File: config.mk
export PLATFORM = asap7
export DESIGN_NAME = mc_ctrl_flat
export DESIGN_NICKNAME = d
export VERILOG_FILES = /design/src/rtl/mc_ctrl_if.sv /design/src/rtl/mc_ctrl.sv /design/src/flat_wrapper.sv
export SDC_FILE = /design/constraint.sdc
export NUM_CORES = 1
export LEC_CHECK = 0
export BUFFER_PORTS_ARGS = -buffer_cell BUFx4_ASAP7_75t_R
export CAP_MARGIN = 10
export CORE_UTILIZATION = 40
export CORNER = TC
export DETAILED_ROUTE_END_ITERATION = 6
export GPL_TIMING_DRIVEN = 0
export PLACE_DENSITY_LB_ADDON = 0.25
export SLEW_MARGIN = 20
export SYNTH_ARGS = -nofsm -noshare
export SYNTH_HDL_FRONTEND = slang
export SYNTH_SLANG_ARGS = --single-unit
File: constraint.sdc
# times in ps, capacitances in fF
create_clock -name clk -period 345 [get_ports clk]
set_clock_uncertainty 20 [all_clocks]
set_input_delay 69 -clock clk [delete_from_list [all_inputs] [get_ports clk]]
set_output_delay 69 -clock clk [all_outputs]
set_load 2 [all_outputs]
File: src/rtl/mc_ctrl_if.sv
// Control bundle between the multi-cycle MIPS controller and the shared datapath.
// master = controller side (reads IR fields and zero, drives enables/selects).
interface mc_ctrl_if #(
  parameter int ST_W = 4
);
  logic [5:0]      op;
  logic [5:0]      funct;
  logic            zero;
  logic            pc_wr;
  logic [1:0]      npc_sel;
  logic            ir_wr;
  logic            reg_wr;
  logic [1:0]      reg_dst;
  logic [1:0]      wd_sel;
  logic            mem_wr;
  logic            alu_src;
  logic            ext_op;
  logic [1:0]      ALUctr;
  logic [ST_W-1:0] state_o;

  modport master (
    input  op, funct, zero,
    output pc_wr, npc_sel, ir_wr, reg_wr, reg_dst, wd_sel,
           mem_wr, alu_src, ext_op, ALUctr, state_o
  );

  modport slave (
    output op, funct, zero,
    input  pc_wr, npc_sel, ir_wr, reg_wr, reg_dst, wd_sel,
           mem_wr, alu_src, ext_op, ALUctr, state_o
  );
endinterface

File: src/rtl/mc_ctrl.sv
// Multi-cycle MIPS control FSM (fetch/decode/execute/memory/writeback), Moore/decode outputs.
// Optional MC_CTRL_BNE_EN: decodes bne (op 000101) onto the branch state with an inverted zero test.
module mc_ctrl #(
  parameter int ST_W = 4
) (
  input  logic       clk,
  input  logic       reset,
  mc_ctrl_if.master  bus
);
  localparam logic [ST_W-1:0] S_FETCH = ST_W'(0);
  localparam logic [ST_W-1:0] S_DCD   = ST_W'(1);
  localparam logic [ST_W-1:0] S_EXE   = ST_W'(2);
  localparam logic [ST_W-1:0] S_MA    = ST_W'(3);
  localparam logic [ST_W-1:0] S_MRD   = ST_W'(4);
  localparam logic [ST_W-1:0] S_MWR   = ST_W'(5);
  localparam logic [ST_W-1:0] S_WB    = ST_W'(6);
  localparam logic [ST_W-1:0] S_MWB   = ST_W'(7);
  localparam logic [ST_W-1:0] S_BR    = ST_W'(8);
  localparam logic [ST_W-1:0] S_JMP   = ST_W'(9);

  localparam logic [5:0] OP_R   = 6'b000000;
  localparam logic [5:0] OP_ORI = 6'b001101;
  localparam logic [5:0] OP_LW  = 6'b100011;
  localparam logic [5:0] OP_SW  = 6'b101011;
  localparam logic [5:0] OP_BEQ = 6'b000100;
  localparam logic [5:0] OP_LUI = 6'b001111;
  localparam logic [5:0] OP_J   = 6'b000010;
  localparam logic [5:0] OP_JAL = 6'b000011;
  localparam logic [5:0] FN_ADDU = 6'b100001;
  localparam logic [5:0] FN_SUBU = 6'b100011;
  localparam logic [5:0] FN_JR   = 6'b001000;

  logic [ST_W-1:0] state_q, state_d;

  logic is_addu, is_subu, is_jr, is_ori, is_lw, is_sw;
  logic is_beq, is_bne, is_lui, is_j, is_jal;

  assign is_addu = (bus.op == OP_R) && (bus.funct == FN_ADDU);
  assign is_subu = (bus.op == OP_R) && (bus.funct == FN_SUBU);
  assign is_jr   = (bus.op == OP_R) && (bus.funct == FN_JR);
  assign is_ori  = (bus.op == OP_ORI);
  assign is_lw   = (bus.op == OP_LW);
  assign is_sw   = (bus.op == OP_SW);
  assign is_beq  = (bus.op == OP_BEQ);
  assign is_lui  = (bus.op == OP_LUI);
  assign is_j    = (bus.op == OP_J);
  assign is_jal  = (bus.op == OP_JAL);
`ifdef MC_CTRL_BNE_EN
  assign is_bne  = (bus.op == 6'b000101);
`else
  assign is_bne  = 1'b0;
`endif

  always_comb begin
    state_d = S_FETCH;
    case (state_q)
      S_FETCH: state_d = S_DCD;
      S_DCD: begin
        if (is_addu || is_subu || is_ori || is_lui) state_d = S_EXE;
        else if (is_lw || is_sw)                    state_d = S_MA;
        else if (is_beq || is_bne)                  state_d = S_BR;
        else if (is_j || is_jal || is_jr)           state_d = S_JMP;
        else                                        state_d = S_FETCH;
      end
      S_EXE:   state_d = S_WB;
      S_MA:    state_d = is_lw ? S_MRD : S_MWR;
      S_MRD:   state_d = S_MWB;
      default: state_d = S_FETCH;
    endcase
  end

  always_ff @(posedge clk) begin
    if (reset) state_q <= S_FETCH;
    else       state_q <= state_d;
  end

  logic       pc_wr, ir_wr, reg_wr, mem_wr, alu_src, ext_op;
  logic [1:0] npc_sel, reg_dst, wd_sel, alu_ctr;

  always_comb begin
    pc_wr   = 1'b0;
    npc_sel = 2'b00;
    ir_wr   = 1'b0;
    reg_wr  = 1'b0;
    reg_dst = 2'b00;
    wd_sel  = 2'b00;
    mem_wr  = 1'b0;
    alu_src = 1'b0;
    ext_op  = 1'b0;
    alu_ctr = 2'b00;
    case (state_q)
      S_FETCH: begin
        pc_wr = 1'b1;
        ir_wr = 1'b1;
      end
      S_EXE: begin
        if (is_subu) alu_ctr = 2'b01;
        else if (is_ori) begin
          alu_ctr = 2'b10;
          alu_src = 1'b1;
        end
      end
      S_WB: begin
        reg_wr = 1'b1;
        if (bus.op == OP_R) reg_dst = 2'b01;
        if (is_lui)         wd_sel  = 2'b11;
      end
      S_MA: begin
        alu_src = 1'b1;
        ext_op  = 1'b1;
      end
      S_MWR: mem_wr = 1'b1;
      S_MWB: begin
        reg_wr = 1'b1;
        wd_sel = 2'b01;
      end
      S_BR: begin
        npc_sel = 2'b01;
        alu_ctr = 2'b01;
        pc_wr   = is_bne ? ~bus.zero : bus.zero;
      end
      S_JMP: begin
        pc_wr   = 1'b1;
        npc_sel = is_jr ? 2'b11 : 2'b10;
        if (is_jal) begin
          reg_wr  = 1'b1;
          reg_dst = 2'b10;
          wd_sel  = 2'b10;
        end
      end
      default: ;
    endcase
    // Reset suppresses every write so an interrupted instruction leaves no trace.
    if (reset) begin
      pc_wr  = 1'b0;
      ir_wr  = 1'b0;
      reg_wr = 1'b0;
      mem_wr = 1'b0;
    end
  end

  assign bus.pc_wr   = pc_wr;
  assign bus.npc_sel = npc_sel;
  assign bus.ir_wr   = ir_wr;
  assign bus.reg_wr  = reg_wr;
  assign bus.reg_dst = reg_dst;
  assign bus.wd_sel  = wd_sel;
  assign bus.mem_wr  = mem_wr;
  assign bus.alu_src = alu_src;
  assign bus.ext_op  = ext_op;
  assign bus.ALUctr  = alu_ctr;
  assign bus.state_o = state_q;
endmodule

File: src/flat_wrapper.sv
// flat-port wrapper written by rule: the top's interface ports become plain ports
module mc_ctrl_flat 
#(
  parameter int ST_W = 4
)
  (clk, reset, bus_op, bus_funct, bus_zero, bus_pc_wr, bus_npc_sel, bus_ir_wr, bus_reg_wr, bus_reg_dst, bus_wd_sel, bus_mem_wr, bus_alu_src, bus_ext_op, bus_ALUctr, bus_state_o);
  mc_ctrl_if #(.ST_W(ST_W)) bus_i ();
  input  logic clk;
  input  logic reset;
  input wire logic [$bits(bus_i.op)-1:0] bus_op;
  input wire logic [$bits(bus_i.funct)-1:0] bus_funct;
  input wire logic [$bits(bus_i.zero)-1:0] bus_zero;
  output wire logic [$bits(bus_i.pc_wr)-1:0] bus_pc_wr;
  output wire logic [$bits(bus_i.npc_sel)-1:0] bus_npc_sel;
  output wire logic [$bits(bus_i.ir_wr)-1:0] bus_ir_wr;
  output wire logic [$bits(bus_i.reg_wr)-1:0] bus_reg_wr;
  output wire logic [$bits(bus_i.reg_dst)-1:0] bus_reg_dst;
  output wire logic [$bits(bus_i.wd_sel)-1:0] bus_wd_sel;
  output wire logic [$bits(bus_i.mem_wr)-1:0] bus_mem_wr;
  output wire logic [$bits(bus_i.alu_src)-1:0] bus_alu_src;
  output wire logic [$bits(bus_i.ext_op)-1:0] bus_ext_op;
  output wire logic [$bits(bus_i.ALUctr)-1:0] bus_ALUctr;
  output wire logic [$bits(bus_i.state_o)-1:0] bus_state_o;
  assign bus_i.op = bus_op;
  assign bus_i.funct = bus_funct;
  assign bus_i.zero = bus_zero;
  assign bus_pc_wr = bus_i.pc_wr;
  assign bus_npc_sel = bus_i.npc_sel;
  assign bus_ir_wr = bus_i.ir_wr;
  assign bus_reg_wr = bus_i.reg_wr;
  assign bus_reg_dst = bus_i.reg_dst;
  assign bus_wd_sel = bus_i.wd_sel;
  assign bus_mem_wr = bus_i.mem_wr;
  assign bus_alu_src = bus_i.alu_src;
  assign bus_ext_op = bus_i.ext_op;
  assign bus_ALUctr = bus_i.ALUctr;
  assign bus_state_o = bus_i.state_o;
  mc_ctrl #(.ST_W(ST_W)) u_core (.clk(clk), .reset(reset), .bus(bus_i));
endmodule
# == Yosys cells after proc, flatten, opt, wreduce, memory -nomap -nowiden ==
# Cells that the tools add are included.
# totals
reg_bits,4
out_inout_bits,18
word_cells,62
# classes
eq_ne,19
muxes,29
reduce_logical,13
# op_table
operator,count
6-bit == test (second input constant),4
4-bit case mux with 5 select lines,1
6-bit by 4-bit == test with 1-bit output (second input constant),3
4-bit by 3-bit == test with 1-bit output (second input constant),4
4-bit two-way mux,4
1-bit two-way mux,13
6-bit by 2-bit == test with 1-bit output (second input constant),2
2-bit case mux with 2 select lines,3
4-bit by 2-bit == test with 1-bit output (second input constant),2
4-bit == test (second input constant),2
2-bit two-way mux,4
6-bit by 3-bit == test with 1-bit output (second input constant),1
6-bit logical NOT,1
1-bit logical OR,6
1-bit case mux with 2 select lines,3
2-bit case mux with 3 select lines,1
4-bit by 1-bit == test with 1-bit output (second input constant),1
4-bit logical NOT,1
2-bit OR reduction,2
1-bit logical AND,3

# == Depth between registers and ports, before layout ==
# Gate-level depths: netlist of the first run.
# logic_depth
word_depth,8
depth_mapped,6
depth_no_buf,5

# == Worst setup path before layout of the first run ==
# OpenSTA, ideal clock, no wires.
# synth_path
path_kind,input to output
from,in bus_op[1]
to,out bus_npc_sel[0]
t_arrival_ps,227.0
required_time_ps,256.0
setup_slack_ps,29.0
cell_stages,4
path_cell_list,OR4x1 > OR5x1 > OAI21x1 > AND4x1
# synth_between
elab_chain_len,4
# synth_lines
item,line,source
"start, declared",flat_wrapper.sv:10,input wire logic [$bits(bus_i.op)-1:0] bus_op;
6-bit logical NOT,mc_ctrl.sv:40,assign is_jr = (bus.op == OP_R) && (bus.funct == FN_JR);
1-bit logical AND,mc_ctrl.sv:40,
1-bit two-way mux,mc_ctrl.sv:124,npc_sel = is_jr ? 2'b11 : 2'b10;
2-bit case mux with 2 select lines,mc_ctrl.sv:91,case (state_q)
"end, declared",flat_wrapper.sv:14,output wire logic [$bits(bus_i.npc_sel)-1:0] bus_npc_sel;
# Every way passes these cells.

# == Worst setup path after layout of the first run ==
# layout_path
from,in bus_op[0]
to,out bus_npc_sel[0]
# The elaborated chain is that of the path after synthesis.

==> out/metrics.csv, run 1 <==
stage,metric,value,unit
status,status,"complete, no violations",
layout,area occupied by multi-input gates,5.50,sq um
synth,top post-synthesis cells by area,"DFFHQNx1 (15%), AND4x1 (12%), INVx1 (8.7%)",
synth,post-synthesis register bit count,4,
layout,ANT cells,0,
place,Placed Area,11.7,sq um
global_routing,GR Overflow Total,0,
routing,vias per cell,5.89,
floorplanning,Die Span Y,6.34,um
routing,M2 Wirelength,79,um
synth,Post-Syn Nets,93,
floorplanning,Initial Util,0.436,
place,hpwl dp,171,um
worst_setup_path,Setup Crit Path Kind,in2out,
floorplanning,Core Box Area,17.3,sq um
routing,DR vias,854,
global_routing,largest net degree at the start of global routing,11,
routing,routed wl M3,91,um
clocking,"Clk pin slew, worst setup/hold paths",9,ps
timing,final setup fails,0,
place,routability cong.,0.495,
place,I/O Buffers,32,
global_routing,number of global-route vias before repair,804,
routing,1st-iter DRT viols,6,
synth,post-synth top area share,0.155,
routing,antenna-violating nets left,0,
worst_setup_path,Top delay family on crit path,simple AND/OR/NAND/NOR gates,
worst_setup_path,crit-path most repeated cell,BUFx4f,
pwr,Seq pwr share,0.297,
clocking,worst skew pair latency,34,ps
pwr,Sw Ratio,0.305,
clocking,hold-fix buffers at CTS,0,
synth,synth warn,1,
timing,TNS Setup,0,ps
synth,Post-Syn Instances,78,
layout,nets@finish,132,
floorplanning,# IOs,33,
worst_setup_path,CP startpoint,bus_op[0],
timing,Final Critical Period,338,ps
routing,routed length per placed instance,1.40,um
global_routing,first-pass GRT wire length,343,um
global_routing,gr usage total,0.0649,
flow_run,Max-cap violations,0,
routing,routed wl M4,23,um
worst_hold_path,worst hold-check path type,in2reg,
pwr,clock share of power,0.283,
synth,"Seq/Total Area, Yosys",0.155,
layout,cell area after layout,12.5,sq um
pwr,Cell Pwr Density,3970,nW/um^2
worst_setup_path,CP arrival,249,ps
worst_setup_path,crit path max fanout,4,
worst_setup_path,worst r2r src,u_core.bus.state_o[1],
clocking,Clock Tree Buf Depth,2,
timing,FMAX,2.96,GHz
layout,share of cells above drive strength 1,0.504,
pwr,Int Power,0.0343,mW
pwr,worst vdd ir,1.52,mV
timing,Worst slew margin,0.876,
timing,hold_ws,53.1,ps
pwr,P_sw,0.0151,mW
worst_hold_path,min-delay src,bus_op[3],
worst_setup_path,cell breakdown of the critical path,BUFx4f > OR4x1 > OR5x1 > OAI21x1 > AND4x1 > BUFx4f,
routing,Highest Signal Layer,M5,
timing,Slew Limit Fails,0,
floorplanning,DIE AREA,40.2,sq um
synth,Netlist cell types,22,
synth,Synth area leader,DFFHQNx1,
routing,drc violations,0,
layout,final core utilization,0.721,
worst_setup_path,Worst path max stage delay,53,ps
layout,Reg area,1.17,sq um
layout,filler instances,112,
timing,crit share post-route,0.980,
synth,synthesized area,7.54,sq um
floorplanning,FP Rows,15,
routing,routed wire length,203,um
pwr,Logic pwr share,0.420,
timing,RSZ-0062 raised after global routing,no,
clocking,TritonCTS Buffers,3,
clocking,clock root cell,BUFx2,
worst_setup_path,Worst path slowest cell,OR5x1,
clocking,CTS sink count,4,
worst_setup_path,Required @ worst endpoint,256,ps
worst_setup_path,CP startpoint kind,input pin,
worst_setup_path,critical path capture point type,output port,
pwr,leakage,13.8,nW
floorplanning,Die X,6.34,um
layout,area delta synth->final,65.2,%
synth,Mapped Avg Cell Area,0.0966,sq um
timing,worst slew pin tran,39.7,ps
pwr,overall power,0.0494,mW
clocking,CTS tree,built,
clocking,htree depth,1,
worst_setup_path,CP Buf/Inv Count,2,
timing,final hold violation count,0,
layout,flip-flop count of the largest register after layout,4,
routing,DRT Pass-1 Iters,3,
==> kinds of logic (layout without fill, tap and decap cells) <==
| family | after synthesis | after routing | share of synthesized area |
|---|---|---|---|
| flip-flops | 4 | 4 | 0.155 |
| buffers and inverters | 20 | 57 | 0.139 |
| AO/OA/AOI/OAI | 15 | 15 | 0.209 |
| AND/OR/NAND/NOR | 39 | 39 | 0.497 |
==> per-layer routing <==
metal  global-route usage  vias up
M3                  0.120       53
M7                      0        -
M5                 0.0274        0
M6                      0        0
M2                  0.131      432
M1                      -      356
M4                 0.0402       13
==> through the flow <==
stage	cells	setup WS, ps
floorplan	78	29.0
global placement	140	-24.6
detailed placement	140	-26.9
CTS	145	0.806
global route	145	0.176
finish	145	6.78
==> area by class of cell <==
type / count / share of cell area
buffer: 4 / 0.0304
clock buffer: 3 / 0.0176
inverter: 16 / 0.0632
multi-input combinational: 54 / 0.441
sequential: 4 / 0.0937
tap: 30 / 0.0703
timing repair buffer: 34 / 0.283
==> path summary, 6_finish.rpt <==
| kind | endpoint | slack (ps) | depth (start not counted) |
|---|---|---|---|
| hold / removal | u_core.bus.state_o[3] | 53 | 3 |
| setup / recovery | bus_npc_sel[0] | 7 | 6 |
| setup reg to reg | u_core.bus.state_o[1] | 120 | 6 |
| hold reg to reg | u_core.bus.state_o[2] | 77 | 3 |
==> worst register-to-register path, delay by kind of cell, from the launching register on <==
kind            cells  stage delay [ps]
compound gates      2               52
buf+inv             2               43
flops               1               48
simple gates        2               58
==> cells in the mapped netlist <==
| library cell | instances |
|---|---|
| INVx1 | 15 |
| OAI21x1 | 1 |
| AOI21x1 | 2 |
| DFFHQNx1 | 4 |
| OA21x2 | 6 |
| AND4x2 | 1 |
| AND4x1 | 9 |
| INVx4 | 1 |
| NOR2x1 | 2 |
| OR3x1 | 4 |
| AND5x1 | 3 |
| AO32x1 | 1 |
| NAND2x1 | 3 |
| OR5x1 | 1 |
| AND3x1 | 6 |
| OR4x1 | 4 |
| BUFx3 | 1 |
| OA22x2 | 1 |
| BUFx2 | 3 |
| AND2x2 | 5 |
| OR2x2 | 1 |
| AO21x1 | 4 |
==> repair_timing <==
| item | in CTS | in global routing |
|---|---|---|
| setup endpoints to repair | 4 | 3 |
| setup buffers | 2 | 0 |
| pin swaps | 3 | 2 |
| resized for setup | 10 | 4 |
==> cell usage in the layout, fill, tap and decap left out <==
cell	n
AOI21x1	2
OR2x2	1
AND2x2	4
OR5x1	1
DFFHQNx1	4
OA22x2	1
OA21x2	6
AO21x1	4
OR4x1	4
NOR2x1	2
BUFx2	5
AND5x1	3
BUFx4f	6
AND3x1	5
AO32x1	1
BUFx6f	1
AND4x1	9
OAI21x1	1
INVx6	1
INVx2	1
OR3x1	4
NAND2x1	3
AND2x4	1
BUFx3	3
AND4x2	1
INVx1	14
AND3x4	1
BUFx4	26
==> power by group through the flow <==
stage / Sequential, mW / Clock [mW] / Combinational, mW
finish: 0.0147 / 0.0140 / 0.0208
floorplan: 0.0149 / 0 / 0.0104
global placement: 0.0149 / 0 / 0.0188
detailed placement: 0.0149 / 0 / 0.0189
global route: 0.0147 / 0.0151 / 0.0216
CTS: 0.0147 / 0.0144 / 0.0206
No activity file was read; power rests on OpenSTA's default activity.
==> run 2, diff against run 1 <==
--- a/constraint.sdc
+++ b/constraint.sdc
@@ -4,3 +4,3 @@
 set_input_delay 69 -clock clk [delete_from_list [all_inputs] [get_ports clk]]
 set_output_delay 69 -clock clk [all_outputs]
-set_load 2 [all_outputs]
+set_load 5 [all_outputs]
==> run 2 against run 1 <==
  * Non-clock buffer count is 1 higher
  * Clock-buffer cell count stayed put
  * Global-route usage hardly changed
  * Power is 6.1% higher
  * Sequential share of layout area is 0.34 points lower
  * Combinational power is 14% higher
  * Worst setup slack worse by 3.0 ps
  * Critical path type unchanged
  * Largest cell class unchanged
  * Highest routed layer unchanged
==> out/metrics.csv, run 2 (same netlist as run 1, synthesis figures left out) <==
stage,metric,value,unit
pwr,overall power,0.0524,mW
floorplanning,Die X,6.34,um
timing,RSZ-0062 raised after global routing,yes,
clocking,clock root cell,BUFx2,
timing,FMAX,2.93,GHz
layout,area delta synth->final,71.4,%
routing,routed wl M3,97,um
flow_run,Max-cap violations,0,
routing,Highest Signal Layer,M5,
routing,M2 Wirelength,78,um
routing,routed length per placed instance,1.47,um
clocking,CTS sink count,4,
global_routing,number of global-route vias before repair,804,
timing,Slew Limit Fails,0,
layout,most frequent cells in the layout,"BUFx4 (25), INVx1 (15), AND4x1 (9), BUFx6f (6), OA21x2 (6)",
floorplanning,FP Rows,15,
place,routability cong.,0.495,
status,status,"complete, no violations",
worst_setup_path,crit path max fanout,3,
timing,worst slew pin tran,41.9,ps
global_routing,gr usage total,0.0647,
timing,final setup fails,0,
worst_setup_path,cell breakdown of the critical path,BUFx12f > OR4x1 > OR5x1 > OAI21x1 > AND4x1 > BUFx6f,
timing,Worst slew margin,0.869,
floorplanning,DIE AREA,40.2,sq um
layout,filler instances,104,
floorplanning,Core Box Area,17.3,sq um
clocking,"Clk pin slew, worst setup/hold paths",9,ps
worst_setup_path,CP arrival,252,ps
layout,"non-filler cells, final",146,
clocking,htree depth,1,
floorplanning,Die Span Y,6.34,um
layout,share of cells above drive strength 1,0.500,
timing,crit share post-route,0.989,
routing,DRT Pass-1 Iters,2,
layout,ANT cells,0,
routing,antenna-violating nets left,0,
pwr,leakage,14.9,nW
pwr,Cell Pwr Density,4060,nW/um^2
routing,routed wl M4,27,um
place,hpwl dp,171,um
clocking,worst skew pair latency,35,ps
global_routing,GR Overflow Total,0,
worst_setup_path,Worst path max stage delay,53,ps
clocking,Clock Tree Buf Depth,2,
layout,cell area after layout,12.9,sq um
clocking,hold-fix buffers at CTS,0,
pwr,worst vdd ir,1.53,mV
layout,flip-flop count of the largest register after layout,4,
place,I/O Buffers,32,
routing,1st-iter DRT viols,2,
routing,DR vias,881,
timing,hold_ws,52.8,ps
timing,TNS Setup,0,ps
layout,"most common cell after layout, fill and taps aside",BUFx4,
routing,routed wire length,214,um
clocking,CTS tree,built,
global_routing,largest net degree at the start of global routing,11,
worst_setup_path,critical path capture point type,output port,
worst_setup_path,Required @ worst endpoint,256,ps
global_routing,first-pass GRT wire length,342,um
layout,nets@finish,133,
worst_setup_path,CP startpoint kind,input pin,
timing,Final Critical Period,341,ps
place,Placed Area,11.7,sq um
worst_setup_path,Setup Crit Path Kind,in2out,
place,DP Cell Count,140,
clocking,TritonCTS Buffers,3,
worst_setup_path,Worst path slowest cell,OR5x1,
floorplanning,Initial Util,0.436,
routing,vias per cell,6.03,
routing,drc violations,0,
worst_hold_path,worst hold-check path type,in2reg,
timing,final hold violation count,0,
floorplanning,# IOs,33,
==> run 2: final cells by class <==
| cell class | instances | area (sq um) | area share |
|---|---|---|---|
| tap | 30 | 0.875 | 0.0677 |
| timing repair buffer | 35 | 4.07 | 0.315 |
| clock buffer | 3 | 0.219 | 0.0169 |
| inverter | 16 | 0.773 | 0.0598 |
| multi-input combinational | 54 | 5.44 | 0.421 |
| buffer | 4 | 0.379 | 0.0293 |
| sequential | 4 | 1.17 | 0.0903 |
==> run 2: metal layers <==
| metal | vias to the layer above | track usage |
|---|---|---|
| M7 | - | 0 |
| M6 | 0 | 0 |
| M5 | 0 | 0.0274 |
| M4 | 13 | 0.0392 |
| M3 | 61 | 0.120 |
| M2 | 449 | 0.131 |
| M1 | 358 | - |
==> run 2: final timing paths <==
check | to | from | slack, ps | cells after the start
worst max-delay path | bus_npc_sel[0] | bus_op[5] | 4 | 6
worst min-delay path | u_core.bus.state_o[3] | bus_op[3] | 53 | 3
worst max register to register | u_core.bus.state_o[1] | u_core.bus.state_o[1] | 119 | 6
worst min register to register | u_core.bus.state_o[2] | u_core.bus.state_o[2] | 77 | 3
==> run 2: metrics by stage <==
stage | worst slack [ps] | util
floorplan | 3.80 | -
global placement | -28.7 | 0.676
detailed placement | -31.1 | 0.676
CTS | 1.49 | 0.718
global route | -1.51 | 0.748
finish | 3.74 | 0.748
==> run 2: power breakdown <==
part           internal (mW)  leakage, nW  switching [mW]
Combinational         0.0126         13.8          0.0111
Clock                0.00872        0.205         0.00533
Sequential            0.0145        0.886        0.000186
Total                 0.0358         14.9          0.0166
==> run 2: critical path, delay by kind of cell <==
family                 cells  cell delay [ps]
AOI/OAI and AO/OA          1               18
buffers and inverters      2               35
and+or+nand+nor            3              129
==> run 2: what timing repair did <==
action,4_1_cts,5_1_grt
setup endpoints to repair,4,3
setup buffers,2,1
pin swaps,3,5
gates resized for setup,13,9
==> run 3, diff against run 2 <==
- RECOVER_POWER: default -> 25
==> run 3 against run 2 <==
  * Clock power barely moved
  * Global-route usage did not move
  * Largest power group unchanged
  * Die area unchanged
  * Combinational power about the same
  * Cell count unchanged
==> out/metrics.csv, run 3 (same netlist as run 1, synthesis figures left out) <==
stage,metric,value,unit
status,status,"complete, no violations",
routing,vias per cell,6.01,
worst_setup_path,Worst path max stage delay,53,ps
clocking,htree depth,1,
timing,final setup fails,0,
layout,area delta synth->final,71.2,%
floorplanning,# IOs,33,
floorplanning,Core Box Area,17.3,sq um
flow_run,Max-cap violations,0,
place,routability cong.,0.495,
timing,FMAX,2.93,GHz
timing,final hold violation count,0,
clocking,TritonCTS Buffers,3,
routing,routed wire length,214,um
floorplanning,Die X,6.34,um
routing,routed length per placed instance,1.47,um
clocking,CTS sink count,4,
layout,most frequent cells in the layout,"BUFx4 (25), INVx1 (15), AND4x1 (9)",
routing,1st-iter DRT viols,2,
routing,M2 Wirelength,77,um
global_routing,largest net degree at the start of global routing,11,
layout,flip-flop count of the largest register after layout,4,
floorplanning,Die Span Y,6.34,um
worst_setup_path,Worst path slowest cell,OR5x1,
worst_hold_path,worst hold-check path type,in2reg,
layout,share of cells above drive strength 1,0.500,
floorplanning,Initial Util,0.436,
layout,"most common cell after layout, fill and taps aside",BUFx4,
routing,routed wl M3,97,um
timing,worst slew pin tran,42.2,ps
routing,DRT Pass-1 Iters,2,
worst_setup_path,Top delay family on crit path,simple AND/OR/NAND/NOR gates,
worst_setup_path,critical path capture point type,output port,
place,DP Cell Count,140,
timing,Worst slew margin,0.868,
routing,routed wl M4,28,um
clocking,clock root cell,BUFx2,
routing,antenna-violating nets left,0,
worst_setup_path,cell breakdown of the critical path,BUFx12f > OR4x1 > OR5x1 > OAI21x1 > AND4x1 > BUFx6f,
routing,drc violations,0,
global_routing,GR Overflow Total,0,
global_routing,gr usage total,0.0647,
worst_setup_path,Required @ worst endpoint,256,ps
worst_setup_path,crit path max fanout,3,
timing,post-route setup slack,3.74,ps
worst_setup_path,CP startpoint,bus_op[5],
place,dpl ws,-31.1,ps
floorplanning,FP Rows,15,
routing,DR vias,877,
clocking,hold-fix buffers at CTS,0,
clocking,Clock Tree Buf Depth,2,
worst_setup_path,CP startpoint kind,input pin,
layout,"non-filler cells, final",146,
place,Placed Area,11.7,sq um
timing,crit share post-route,0.989,
pwr,worst vdd ir,1.53,mV
worst_setup_path,worst r2r src,u_core.bus.state_o[1],
timing,hold_ws,52.9,ps
place,hpwl dp,171,um
timing,Slew Limit Fails,0,
worst_setup_path,Setup Crit Path Kind,in2out,
floorplanning,DIE AREA,40.2,sq um
place,I/O Buffers,32,
global_routing,number of global-route vias before repair,804,
layout,ANT cells,0,
timing,Final Critical Period,341,ps
pwr,leakage,14.8,nW
layout,cell area after layout,12.9,sq um
worst_setup_path,CP arrival,252,ps
global_routing,first-pass GRT wire length,342,um
pwr,Cell Pwr Density,4050,nW/um^2
clocking,worst skew pair latency,34,ps
layout,nets@finish,133,
worst_setup_path,CP Buf/Inv Count,2,
clocking,"Clk pin slew, worst setup/hold paths",9,ps
worst_hold_path,min-delay src,bus_op[3],
pwr,overall power,0.0522,mW
timing,RSZ-0062 raised after global routing,yes,
clocking,CTS tree,built,
run 3: power breakdown:
group,internal (mW),total (mW),switching (mW)
combinational,0.0125,0.0236,0.0111
clock,0.00872,0.0140,0.00528
sequential,0.0145,0.0147,0.000186
total,0.0357,0.0522,0.0165
run 3: final cells by class:
class / count / area, sq um
clock buffers: 3 / 0.219
well taps: 30 / 0.875
inverters: 16 / 0.773
fillers: 105 / 4.37
multi-input cells: 54 / 5.44
flip-flops and latches: 4 / 1.17
repair buffers: 35 / 4.05
plain buffers: 4 / 0.379
run 3: worst min-delay path, cell delays in order:
cell	delay [ps]
BUFx4	23
OR3x1	17
AOI21x1	9
run 3: repair_timing:
action	in CTS	in global routing
gates resized for setup	13	9
setup buffers	2	1
pin swaps	3	5
setup endpoints to repair	4	3
run 3: path summary, 6_finish.rpt:
check,to,slack [ps],cells after the start
worst min-delay path,u_core.bus.state_o[3],53,3
worst max-delay path,bus_npc_sel[0],4,6
worst max register to register,u_core.bus.state_o[1],119,6
worst min register to register,u_core.bus.state_o[2],77,3
run 3: through the flow:
step | TNS, ps | util
after global routing | -2.51 | 0.747
after CTS | 0 | 0.718
after detailed placement | -31.1 | 0.676
after global placement | -28.7 | 0.676
final | 0 | 0.747
after floorplan | 0 | -
run 3: layer usage:
| layer | global-route usage | vias to the layer above | part of all wire |
|---|---|---|---|
| M4 | 0.0392 | 13 | 0.13 |
| M3 | 0.120 | 63 | 0.45 |
| M1 | - | 358 | - |
| M6 | 0 | 0 | 0 |
| M7 | 0 | - | 0 |
| M2 | 0.131 | 443 | 0.36 |
| M5 | 0.0274 | 0 | 0.051 |
